[src/rtl/ram_port_arbiter.sv]
// Round-robin arbiter and sequencer sharing one external RAM port between
// the filter core (requester 0) and the load/readback engine (requester 1).
module ram_port_arbiter #(
    parameter int ADDR_W = 32,
    parameter int DATA_W = 8,
    parameter int RD_LAT = 1
) (
    input  logic              clk,
    input  logic              rst_n,
    input  logic              req0,
    input  logic              req1,
    input  logic              we0,
    input  logic              we1,
    input  logic [ADDR_W-1:0] addr0,
    input  logic [ADDR_W-1:0] addr1,
    input  logic [DATA_W-1:0] wdata0,
    input  logic [DATA_W-1:0] wdata1,
    output logic              ack0,
    output logic              ack1,
    output logic [DATA_W-1:0] rdata0,
    output logic [DATA_W-1:0] rdata1,
    output logic              mem_RE_RAM,
    output logic              mem_WE_RAM,
    output logic [ADDR_W-1:0] Data_Dir_RAM,
    output logic [DATA_W-1:0] Data_RAM,
    input  logic [DATA_W-1:0] Data_in_RAM,
    output logic              busy,
    output logic              owner
);

    typedef enum logic [1:0] {
        S_IDLE,
        S_ISSUE,
        S_WAIT,
        S_DONE
    } state_t;

    state_t              state_q, state_d;
    logic [1:0]          cnt_q, cnt_d;
    logic                owner_q, owner_d;
    logic                tx_we_q, tx_we_d;
    logic                re_q, re_d;
    logic                wes_q, wes_d;
    logic [ADDR_W-1:0]   dir_q, dir_d;
    logic [DATA_W-1:0]   dout_q, dout_d;
    logic                ack0_q, ack0_d;
    logic                ack1_q, ack1_d;
    logic [DATA_W-1:0]   rdata0_q, rdata0_d;
    logic [DATA_W-1:0]   rdata1_q, rdata1_d;
    logic                busy_q, busy_d;
    logic                win;

    always_comb begin
        state_d  = state_q;
        cnt_d    = cnt_q;
        owner_d  = owner_q;
        tx_we_d  = tx_we_q;
        re_d     = 1'b0;
        wes_d    = 1'b0;
        dir_d    = dir_q;
        dout_d   = dout_q;
        ack0_d   = 1'b0;
        ack1_d   = 1'b0;
        rdata0_d = rdata0_q;
        rdata1_d = rdata1_q;
        win      = (req0 && req1) ? ~owner_q : req1;

        unique case (state_q)
            S_IDLE: begin
                // Strobes are registered, so they are launched on the grant edge
                // and are therefore high throughout the ISSUE cycle.
                if (req0 || req1) begin
                    owner_d = win;
                    tx_we_d = win ? we1 : we0;
                    dir_d   = win ? addr1 : addr0;
                    if (win ? we1 : we0) begin
                        dout_d = win ? wdata1 : wdata0;
                        wes_d  = 1'b1;
                    end else begin
                        re_d = 1'b1;
                    end
                    state_d = S_ISSUE;
                end
            end
            S_ISSUE: begin
                if (tx_we_q) begin
                    state_d = S_DONE;
                    ack0_d  = ~owner_q;
                    ack1_d  = owner_q;
                end else begin
                    state_d = S_WAIT;
                    cnt_d   = 2'(RD_LAT - 1);
                end
            end
            S_WAIT: begin
                if (cnt_q == '0) begin
                    if (owner_q) begin
                        rdata1_d = Data_in_RAM;
                    end else begin
                        rdata0_d = Data_in_RAM;
                    end
                    state_d = S_DONE;
                    ack0_d  = ~owner_q;
                    ack1_d  = owner_q;
                end else begin
                    cnt_d = cnt_q - 2'd1;
                end
            end
            S_DONE: begin
                state_d = S_IDLE;
            end
            default: begin
                state_d = S_IDLE;
            end
        endcase

        busy_d = (state_d != S_IDLE);
    end

    always_ff @(posedge clk or negedge rst_n) begin
        if (!rst_n) begin
            state_q  <= S_IDLE;
            cnt_q    <= '0;
            owner_q  <= 1'b1;
            tx_we_q  <= 1'b0;
            re_q     <= 1'b0;
            wes_q    <= 1'b0;
            dir_q    <= '0;
            dout_q   <= '0;
            ack0_q   <= 1'b0;
            ack1_q   <= 1'b0;
            rdata0_q <= '0;
            rdata1_q <= '0;
            busy_q   <= 1'b0;
        end else begin
            state_q  <= state_d;
            cnt_q    <= cnt_d;
            owner_q  <= owner_d;
            tx_we_q  <= tx_we_d;
            re_q     <= re_d;
            wes_q    <= wes_d;
            dir_q    <= dir_d;
            dout_q   <= dout_d;
            ack0_q   <= ack0_d;
            ack1_q   <= ack1_d;
            rdata0_q <= rdata0_d;
            rdata1_q <= rdata1_d;
            busy_q   <= busy_d;
        end
    end

    assign ack0         = ack0_q;
    assign ack1         = ack1_q;
    assign rdata0       = rdata0_q;
    assign rdata1       = rdata1_q;
    assign mem_RE_RAM   = re_q;
    assign mem_WE_RAM   = wes_q;
    assign Data_Dir_RAM = dir_q;
    assign Data_RAM     = dout_q;
    assign busy         = busy_q;
    assign owner        = owner_q;

endmodule

[config.mk]
export PLATFORM = asap7
export DESIGN_NAME = ram_port_arbiter
export DESIGN_NICKNAME = d
export VERILOG_FILES = /design/src/rtl/ram_port_arbiter.sv
export SDC_FILE = /design/constraint.sdc
export NUM_CORES = 1
export LEC_CHECK = 0
export BUFFER_PORTS_ARGS = -buffer_cell BUFx2_ASAP7_75t_R
export CAP_MARGIN = 25
export CORE_ASPECT_RATIO = 0.75
export CORE_UTILIZATION = 45
export CORNER = TC
export CTS_CLUSTER_SIZE = 24
export DETAILED_ROUTE_END_ITERATION = 8
export PLACE_DENSITY = 0.78
export SLEW_MARGIN = 10
export SYNTH_ARGS = -nofsm -noshare
export SYNTH_HDL_FRONTEND = slang
export SYNTH_SLANG_ARGS = --single-unit
[constraint.sdc]
# times in ps, capacitances in fF
create_clock -name clk -period 235 [get_ports clk]
set_input_delay 23.5 -clock clk [delete_from_list [all_inputs] [get_ports clk]]
set_output_delay 23.5 -clock clk [all_outputs]
set_load 0.5 [all_outputs]
Word-level counts from Yosys, hierarchy flattened

Cells that the tools add are included.

Output and inout port bits: 62
Register bits: 67
RAM bits: 0
Memories kept: 0
Logic and storage cells: 54
Bits of input ports: 94
Memory bits (read-only): 0
Latch bits: 0

Shift-type cells: 0
$mul: 0
Divide/modulo/power cells: 0
Magnitude comparators: 0
Bitwise gates (word level): 1
Reduce and logical (&&, ||, !) cells: 11
Equality and inequality tests: 5
Add/sub/neg operators: 1
Mux-type cells: 23

Operator list:

| kind                                                                  | number |
|---|---|
| 32-bit two-way mux                                                    | 1 |
| 1-bit two-way mux                                                     | 13 |
| 3-bit AND reduction                                                   | 4 |
| 2-bit two-way mux                                                     | 4 |
| 8-bit two-way mux                                                     | 1 |
| 2-bit case mux with 4 select lines                                    | 1 |
| 2-bit equality test, second input constant                            | 2 |
| 2-bit logical NOT                                                     | 2 |
| 2-bit inequality test, second input constant                          | 2 |
| 1-bit case mux with 2 select lines                                    | 2 |
| 2-bit case mux with 2 select lines                                    | 1 |
| 2-bit nonzero test                                                    | 2 |
| 2-bit by 1-bit equality test with 1-bit output, second input constant | 1 |
| 2-bit AND reduction                                                   | 1 |
| 2-bit by 1-bit subtractor with 2-bit output, second input constant    | 1 |
| 1-bit logical AND                                                     | 1 |
| 1-bit logical OR                                                      | 1 |
| 1-bit inverter                                                        | 1 |

Depth between registers and ports, before layout

Gate-level depths: netlist of the first run.

Word-level depth: 6
Mapped depth: 7

Least setup slack after synthesis of the first run

Ideal clock, no wire load.

Path type: register -> register
Start: register state_q[0]
End: register dout_q[0] (netlist: Data_RAM[0])
Required time: 226.3 ps
Setup slack: -28.4 ps
Clock period less this slack: 263.4 ps
Setup time: 8.7 ps
Path buffers: 3
Cell stages (with the launch flop): 8
Data arrival time: 254.7 ps
Path through: DFFASRHQNx1 BUFx6f OA211x2 BUFx6f OA211x2 BUFx6f OR3x1 OA221x2

Cells in the longest elaborated chain, start to end: 2

RTL lines:

| what                                 | RTL line | source |
|---|---|---|
| start: declaration                   | 38       | `state_t state_q, state_d;` |
| start signal: assignment             | 136      | `state_q <= state_d;` |
| 2-bit logical NOT                    | 68       | `unique case (state_q)` |
| 3-bit AND reduction (no source line) | -        |  |
| end signal: assignment               | 143      | `dout_q <= dout_d;` |
| end: declaration                     | 45       | `logic [DATA_W-1:0] dout_q, dout_d;` |

No other way between the ends.
A chain may end at the register's enable or synchronous reset.

Worst setup path in the final report of the first run

Start: register owner_q (netlist: owner)
End: register rdata1_q[4] (netlist: rdata1[4])

Cells in the longest elaborated chain, start to end: 1

RTL lines:

| what                                 | RTL line | source |
|---|---|---|
| start: declaration                   | 40       | `logic owner_q, owner_d;` |
| start signal: assignment             | 138      | `owner_q <= owner_d;` |
| 3-bit AND reduction (no source line) | -        |  |
| end signal: assignment               | 147      | `rdata1_q <= rdata1_d;` |
| end: declaration                     | 49       | `logic [DATA_W-1:0] rdata1_q, rdata1_d;` |

No other way between the ends.

==> run metrics, run 1 <==
Max clock buf depth 2; Ys Warns 1; Die ar. 163 µm²; io pins 156; synthesized cell area 52.1 µm²; Via density 6.19; total routed wirelength 1.32 mm; most frequent cells in the layout BUFx2, DFFASRHQNx1, TIEHIx1, INVx1, OA21x2; CP Data Arrival Time 283 ps; Die X 14.4 µm; pin count of the biggest net entering global routing 35; Placer Congestion 0.575; CTS sink count 67; Crit. End Element register; slowest stage cell, crit path DFFASRHQNx1; WP data required 280 ps; top cell type's share of synthesized area 0.487; final critical-path required period 238 ps; syn avg cell area 0.141 µm²; filler cell count 583; placed insts 655; hold slack 1.57 ps; CP bufs+invs 3; ANT cells 0; clock slew at reported path FFs 22 ps; Cell Count, Final, Fillers Out 737; Final WS setup -2.90 ps; FMAX 4200 MHz; H-tree levels 3; crit-path most repeated cell BUFx6f; Distinct cells, synth 24; ranking of synthesized cells by area DFFASRHQNx1, OA21x2, OA211x2; Setup Skew 4.40 ps; Slew Viols, Final 0; P_leak 54.7 nW; GRT Overall Usage 0.0986; status finished with violations; routed vias 4,559; Port Buf Inserts 155; initial drt markers 89; final hold vios 0; CP Max Fanout 8; final core utilization 0.666; TritonCTS buffer count 9; Top Family by Delay on Critical Path buffers and inverters; crit-path cells BUFx6f > BUFx3 > OR3x1 > BUFx6f > NAND2x1 > OA21x2; root buf cell BUFx4; global-route wire length before repair 2.06 mm; DRT antenna net count 0; HPWL Detailed 973 µm; Site Rows 34; number of max-cap violations 0; crit start category register; dominant cell type by area after synthesis DFFASRHQNx1; CP max stage delay 73 ps; Remaining Overflow, GRT 0; vias in the first global route 4,378; Setup CP Type reg2reg; drt first pass iters 4; Final nets 759; TritonCTS clock tree built; most common cell after layout, fill and taps aside BUFx2; Layout area overhead 45.0%; final worst-path cycle share 1.01; Peak supply drop 0.00655 V; Tightest Pin Transition 69.5 ps; Setup TNS Final -18.5 ps; Initial Util 0.459; sequential area share after synthesis 0.487; drt wl/cell 1.79 µm; register bit total from synthesis 67; chip height 11.3 µm; Cells after Synth 369; failing checks negative setup slack; RSZ-0062 raised after global routing yes; setup violators final 9; Min-Delay Path Class in2reg; share of cells above drive strength 1 0.593; area of the core 114 µm²; drt drc 0; Worst slew margin 0.783; Clock Latency Late Sink 62 ps; power per cell area 25,700 mW/mm²
[metal layers]
metal | wire (µm) | vias up | track usage | part of all wire
M1 | - | 1747 | - | -
M2 | 487 | 2392 | 0.214 | 0.37
M3 | 580 | 327 | 0.185 | 0.44
M4 | 181 | 93 | 0.0564 | 0.14
M5 | 70 | 0 | 0.0325 | 0.053
M6 | 0 | 0 | 0 | 0
M7 | 0 | - | 0 | 0
[what timing repair did]
action | CTS | global route
resized for setup | 5 | 7
gates cloned | 2 | 1
pin swaps | 1 | 3
hold endpoints to repair | 40 | 24
endpoints found under the setup margin | 25 | 50
hold buffers | 35 | 23
setup buffers | 6 | 0
[per-stage QoR]
step | setup slack [ps] | power, mW | instance area, µm²
finish | -2.90 | 1.94 | 75.6
global route | -7.62 | 2.02 | 75.6
CTS | 0.289 | 1.94 | 73.7
detailed placement | -7.84 | 1.65 | 68.4
global placement | -4.42 | 1.64 | 68.4
floorplan | -26.5 | 1.36 | 55.1
[path summary, 6_finish.rpt]
check                      startpoint               to  slack, ps  depth (start not counted)
setup / recovery                owner        rdata1[4]         -3                          6
setup reg to reg                owner        rdata1[4]         -3                          6
hold reg to reg               tx_we_q          tx_we_q         64                          1
hold / removal               addr0[0]  Data_Dir_RAM[0]          2                          3
max in group asynchronous       rst_n            owner        171                          4
min in group asynchronous       rst_n        rdata1[1]         14                          4
[registers in the layout (all words and copies together), names as in the netlist, 2 cells and up]
signal        count
rdata1            8
cnt_q             2
Data_Dir_RAM     32
state_q           2
Data_RAM          8
rdata0            8
[report_power, final]
group          total [mW]  switching (mW)  internal [mW]
combinational        1.06           0.431          0.625
sequential          0.643          0.0608          0.582
clock               0.245           0.115          0.131
[worst register-to-register path, delay by kind of cell (launching register included)]
| kind | cells | stage delay [ps] |
|---|---|---|
| flip-flops | 1 | 73 |
| AO/OA/AOI/OAI | 1 | 23 |
| buffers and inverters | 3 | 74 |
| AND/OR/NAND/NOR | 2 | 50 |
[cells by family after synthesis]
family                    count (synthesis)  share of synthesized area
xor gates and xnor gates                  1                    0.00308
other                                     1                   0.000839
DFF                                      67                      0.487
buffers and inverters                    93                     0.0979
AOI/OAI and AO/OA                       132                      0.282
and+or+nand+nor                          75                      0.129
[cell usage after synthesis]
cell type	number
AND2x2	11
AND3x1	1
AND4x1	2
AO21x1	39
AO32x1	1
AOI211x1	2
AOI21x1	2
BUFx2	21
BUFx3	1
BUFx4f	1
BUFx6f	3
DFFASRHQNx1	67
INVx1	67
NAND2x1	10
NAND3x1	2
NOR2x1	1
OA211x2	34
OA21x2	43
OA221x2	8
OAI21x1	3
OR2x2	37
OR3x1	11
TIEHIx1	1
XOR2x2	1
[layout make-up]
cell class | instances | area, µm² | share of cell area
multi-input cells | 209 | 21.8 | 0.288
well taps | 68 | 1.98 | 0.0262
clock buffers | 14 | 1.69 | 0.0224
clock inverters | 1 | 0.0729 | 0.000965
flip-flops and latches | 67 | 25.4 | 0.336
repair buffers | 244 | 18.8 | 0.249
tie cells | 67 | 2.93 | 0.0388
inverters | 67 | 2.93 | 0.0388
Note: power is estimated with default switching activity, not from simulation.
==> run 2: changes to the inputs <==
--- a/config.mk
+++ b/config.mk
@@ -8,11 +8,13 @@
 export BUFFER_PORTS_ARGS = -buffer_cell BUFx2_ASAP7_75t_R
 export CAP_MARGIN = 25
 export CORE_ASPECT_RATIO = 0.75
+export CORE_MARGIN = 1
 export CORE_UTILIZATION = 45
 export CORNER = TC
 export CTS_CLUSTER_SIZE = 24
 export DETAILED_ROUTE_END_ITERATION = 8
-export PLACE_DENSITY = 0.78
+export PLACE_DENSITY_LB_ADDON = 0.2
+export SKIP_CTS_REPAIR_TIMING = 1
 export SLEW_MARGIN = 10
 export SYNTH_ARGS = -nofsm -noshare
 export SYNTH_HDL_FRONTEND = slang
==> run 2 against run 1 <==
  * The flow still finishes with violations (negative setup slack)
  * Fmax down 1.2%
  * Worst hold slack worse by 0.12 ps
  * Critical path depth down 1
  * Sequential power about the same
  * Non-clock buffer count down 16
==> run metrics, run 2 (synthesis gave the netlist of run 1 again) <==
status finished with violations (unchanged); failing checks negative setup slack (unchanged); Port Buf Inserts 155 (unchanged); clock slew at reported path FFs 19 ps (was 22 ps); Top Family by Delay on Critical Path compound AO/OA/AOI/OAI gates (was buffers and inverters); total power draw 1.91 mW (was 1.94 mW); drt first pass iters 3 (was 4); HPWL Detailed 926 µm (was 973 µm); vias in the first global route 4,160 (was 4,378); final worst-path cycle share 1.02 (was 1.01); TritonCTS clock tree built (unchanged); hold slack 1.45 ps (was 1.57 ps); Slew Viols, Final 0 (unchanged); area of the core 114 µm² (unchanged); chip height 11.3 µm (unchanged); power per cell area 25,800 mW/mm² (was 25,700 mW/mm²); P_leak 52.6 nW (was 54.7 nW); Final WS setup -5.76 ps (was -2.90 ps); pin count of the biggest net entering global routing 35 (unchanged); CP Max Fanout 33 (was 8); global-route wire length before repair 1.90 mm (was 2.06 mm); TritonCTS buffer count 9 (unchanged); Via density 6.08 (was 6.19); Layout area overhead 42.4% (was 45.0%); root buf cell BUFx4 (unchanged); Worst slew margin 0.665 (was 0.783); CP Data Arrival Time 285 ps (was 283 ps); drt wl/cell 1.68 µm (was 1.79 µm); CP max stage delay 66 ps (was 73 ps); final hold vios 0 (unchanged); routed vias 4,379 (was 4,559); most common cell after layout, fill and taps aside BUFx2 (unchanged); RSZ-0062 raised after global routing yes (unchanged); initial drt markers 79 (was 89); number of max-cap violations 0 (unchanged); Clock Latency Late Sink 61 ps (was 62 ps); crit start category register (unchanged); Site Rows 34 (unchanged); share of cells above drive strength 1 0.586 (was 0.593); Final nets 742 (was 759); total routed wirelength 1.21 mm (was 1.32 mm); CTS sink count 67 (unchanged); Remaining Overflow, GRT 0 (unchanged); ANT cells 0 (unchanged); crit-path cells BUFx6f > OAI21x1 > BUFx10 > AO21x1 > OA21x2 (was BUFx6f > BUFx3 > OR3x1 > BUFx6f > NAND2x1 > OA21x2); DRT antenna net count 0 (unchanged); Min-Delay Path Class in2reg (unchanged); CP bufs+invs 2 (was 3); setup violators final 17 (was 9); Setup CP Type reg2reg (unchanged); Setup Skew 3.59 ps (was 4.40 ps); Die ar. 163 µm² (unchanged); H-tree levels 3 (unchanged); Crit. End Element register (unchanged); Die X 14.4 µm (unchanged); GRT Overall Usage 0.0907 (was 0.0986); max FFs per register 32 (unchanged); slowest stage cell, crit path DFFASRHQNx1 (unchanged); most frequent cells in the layout BUFx2, DFFASRHQNx1, TIEHIx1, INVx1, OA21x2 (unchanged); drt drc 0 (unchanged); final critical-path required period 241 ps (was 238 ps); io pins 156 (unchanged); Initial Util 0.459 (unchanged); Peak supply drop 0.00579 V (was 0.00655 V); Max clock buf depth 2 (unchanged); FMAX 4150 MHz (was 4200 MHz); Setup TNS Final -57.7 ps (was -18.5 ps); WP data required 279 ps (was 280 ps); Placer Congestion 0.551 (was 0.575); pre-CTS WS 1.50 ps (was -7.84 ps); Tightest Pin Transition 107 ps (was 69.5 ps)
## run 2: cell count changes in the layout (fill, tap and decap cells not counted), sizes merged
cell	before	now
INV	68	67
BUF	258	243
OA211	35	34
## run 2: worst register-to-register path: cells and delay by family (launching register included)
kind                   cells  stage delay, ps
buffers and inverters      2              67
AOI/OAI and AO/OA          3              92
DFF                        1              66
## run 2: per-layer routing
metal  vias up  track usage  wire length [µm]
M5           0       0.0375                73
M6           0            0                 0
M3         316        0.175               567
M7           -            0                 0
M4          96       0.0458               150
M2        2258        0.190               420
M1        1709            -                 -
## run 2: cell type report
class / instances / area [µm²]
fill: 639 / 39.3
inverter: 67 / 2.95
tie: 67 / 2.93
sequential: 67 / 25.4
multi-input combinational: 208 / 21.8
clock buffer: 15 / 1.85
timing repair buffer: 228 / 17.3
tap: 68 / 1.98
## run 2: power breakdown
group | total (mW) | internal (mW) | leakage, nW | switching [mW]
sequential | 0.642 | 0.582 | 12.1 | 0.0594
clock | 0.255 | 0.144 | 2.37 | 0.111
combinational | 1.02 | 0.601 | 38.1 | 0.416
total | 1.91 | 1.33 | 52.6 | 0.586
## run 2: path summary, 6_finish.rpt
check | from | end | slack (ps) | depth (start not counted)
min | req0 | mem_RE_RAM | 1 | 3
min in group asynchronous | rst_n | Data_Dir_RAM[23] | 12 | 4
max reg2reg | owner | Data_Dir_RAM[1] | -6 | 5
min reg2reg | tx_we_q | tx_we_q | 65 | 1
max | owner | Data_Dir_RAM[1] | -6 | 5
max in group asynchronous | rst_n | Data_RAM[4] | 175 | 4
## run 2: metrics by stage
step,area [µm²],utilization,cells
after floorplan,55.1,-,435
after global placement,68.0,0.599,651
after detailed placement,68.0,0.599,651
after CTS,69.9,0.615,666
after global routing,74.2,0.654,720
final,74.2,0.654,720
==> run 3: changes to the inputs <==
--- a/config.mk
+++ b/config.mk
@@ -9,11 +9,12 @@
 export CAP_MARGIN = 25
 export CORE_ASPECT_RATIO = 0.75
 export CORE_MARGIN = 1
-export CORE_UTILIZATION = 45
+export CORE_UTILIZATION = 46
 export CORNER = TC
 export CTS_CLUSTER_SIZE = 24
 export DETAILED_ROUTE_END_ITERATION = 8
 export PLACE_DENSITY_LB_ADDON = 0.2
+export RECOVER_POWER = 50
 export SKIP_CTS_REPAIR_TIMING = 1
 export SLEW_MARGIN = 10
 export SYNTH_ARGS = -nofsm -noshare
==> run 3 against run 2 <==
  * The run now ends clean
  * Highest routed layer unchanged
  * Clock-buffer cell count down 2
  * Critical endpoint is now rdata1[6]
  * Sequential cell count did not move
  * Cell count increased by 0.28%
  * Die area down 1.8%
  * Setup slack improved by 5.9 ps
  * First-iteration DRC count rose by 11%
==> run metrics, run 3 (synthesis gave the netlist of run 1 again) <==
status complete, no violations (was finished with violations); clock slew at reported path FFs 22 ps (was 19 ps); DRT antenna net count 0 (unchanged); total power draw 1.91 mW (about the same); register area 25.4 µm² (unchanged); placed cell area 67.9 µm² (was 68.0 µm²); HPWL Detailed 943 µm (was 926 µm); Setup CP Type reg2reg (unchanged); crit start category register (unchanged); area of the multi-input gates 21.9 µm² (was 21.8 µm²); Via density 6.25 (was 6.08); most common cell after layout, fill and taps aside BUFx2 (unchanged); TritonCTS clock tree built (unchanged); Slew Viols, Final 0 (unchanged); WP data required 279 ps (about the same); Site Rows 33 (was 34); Port Buf Inserts 155 (unchanged); Die ar. 160 µm² (was 163 µm²); P_leak 53.0 nW (was 52.6 nW); Flop pwr share 0.336 (was 0.335); total routed wirelength 1.28 mm (was 1.21 mm); CTS sink count 67 (unchanged); drt drc 0 (unchanged); pin count of the biggest net entering global routing 37 (was 35); chip height 11.2 µm (was 11.3 µm); Crit. End Element register (unchanged); drt wl/cell 1.77 µm (was 1.68 µm); CP Max Fanout 16 (was 33); Clk network pwr share 0.127 (was 0.133); global-route wire length before repair 1.92 mm (was 1.90 mm); Switching Share 0.315 (was 0.306); power per cell area 25,700 mW/mm² (was 25,800 mW/mm²); Cell Count, Final, Fillers Out 722 (was 720); initial drt markers 88 (was 79); number of max-cap violations 0 (unchanged); final critical-path required period 235 ps (was 241 ps); final hold vios 0 (unchanged); GRT Overall Usage 0.0931 (was 0.0907); final core utilization 0.681 (was 0.654); Setup TNS Final 0 ps (was -57.7 ps); Remaining Overflow, GRT 0 (unchanged); CP Data Arrival Time 279 ps (was 285 ps); vias in the first global route 4,120 (was 4,160); most frequent cells in the layout BUFx2, DFFASRHQNx1, TIEHIx1, INVx1, OA21x2 (unchanged); H-tree levels 3 (unchanged); Initial Util 0.477 (was 0.459); share of cells above drive strength 1 0.587 (was 0.586); post-route cell area 74.4 µm² (was 74.2 µm²); root buf cell BUFx4 (unchanged); Comb power frac 0.536 (was 0.531); Tightest Pin Transition 159 ps (was 107 ps); TritonCTS buffer count 9 (unchanged); Layout area overhead 42.7% (was 42.4%); Placer Congestion 0.582 (was 0.551); placed insts 649 (was 651); ANT cells 0 (unchanged); FMAX 4260 MHz (was 4150 MHz); Peak supply drop 0.00621 V (was 0.00579 V); Max clock buf depth 2 (unchanged); setup violators final 0 (was 17); filler cell count 599 (was 639); Die X 14.3 µm (was 14.4 µm); net switching power figure 601 µW (was 586 µW); routed vias 4,509 (was 4,379); Clock Latency Late Sink 61 ps (about the same); Final nets 745 (was 742); Worst slew margin 0.503 (was 0.665); Int Power 1.31 mW (was 1.33 mW); area of the core 109 µm² (was 114 µm²); drt first pass iters 4 (was 3); final worst-path cycle share 0.999 (was 1.02); io pins 156 (unchanged); RSZ-0062 raised after global routing yes (unchanged); Setup Skew 3.00 ps (was 3.59 ps); max FFs per register 32 (unchanged); Min-Delay Path Class in2reg (unchanged)
run 3: cell count changes in the layout (fill, tap and decap cells not counted):
cell	change
BUFx10	-3
INVx3	+2
BUFx12f	+1
BUFx2	+1
BUFx3	-1
BUFx4f	+1
BUFx8	+1
INVx1	+1
INVx2	-1
INVx4	+1
OA211x2	+1
run 3: worst max-delay path, stage by stage (launching register included):
cell and delay [ps]:
DFFASRHQNx1 64, BUFx3 31, NAND3x1 17, OR3x1 35, BUFx6f 26, NAND2x1 16, OA21x2 24
run 3: path summary, 6_finish.rpt:
kind                             from               end  slack [ps]  cells after the start
max                        state_q[0]         rdata1[6]         0.2                      6
min                         addr0[12]  Data_Dir_RAM[12]           2                      3
max reg2reg                state_q[0]         rdata1[6]         0.2                      6
min reg2reg                   tx_we_q           tx_we_q          61                      1
max in group asynchronous       rst_n         rdata0[1]         156                      4
min in group asynchronous       rst_n   Data_Dir_RAM[9]          12                      4
run 3: power groups by stage:
stage / clock network, mW / registers (mW) / logic (mW)
after CTS: 0.246 / 0.647 / 0.985
after global placement: 0 / 0.655 / 0.971
after global routing: 0.255 / 0.650 / 1.08
final: 0.243 / 0.642 / 1.02
after detailed placement: 0 / 0.658 / 0.982
after floorplan: 0 / 0.645 / 0.717
run 3: final cells by class:
type                       instances  area share
tap                               66      0.0259
timing repair buffer             230       0.236
clock inverter                     3     0.00314
sequential                        67       0.341
tie                               67      0.0394
clock buffer                      13      0.0208
multi-input combinational        209       0.295
inverter                          67      0.0394
run 3: through the flow:
step	hold slack, ps	worst slack, ps
after floorplan	-3.17	-26.5
after global placement	28.8	-8.35
after detailed placement	29.0	-12.8
after CTS	-41.7	-15.7
after global routing	0.0496	-6.43
final	1.65	0.163
run 3: routing by layer:
metal	global-route usage	share of wire	wire, µm
M2	0.202	0.36	463
M3	0.175	0.46	584
M4	0.0429	0.12	150
M5	0.0406	0.063	80
M6	0	0	0
M7	0	0	0
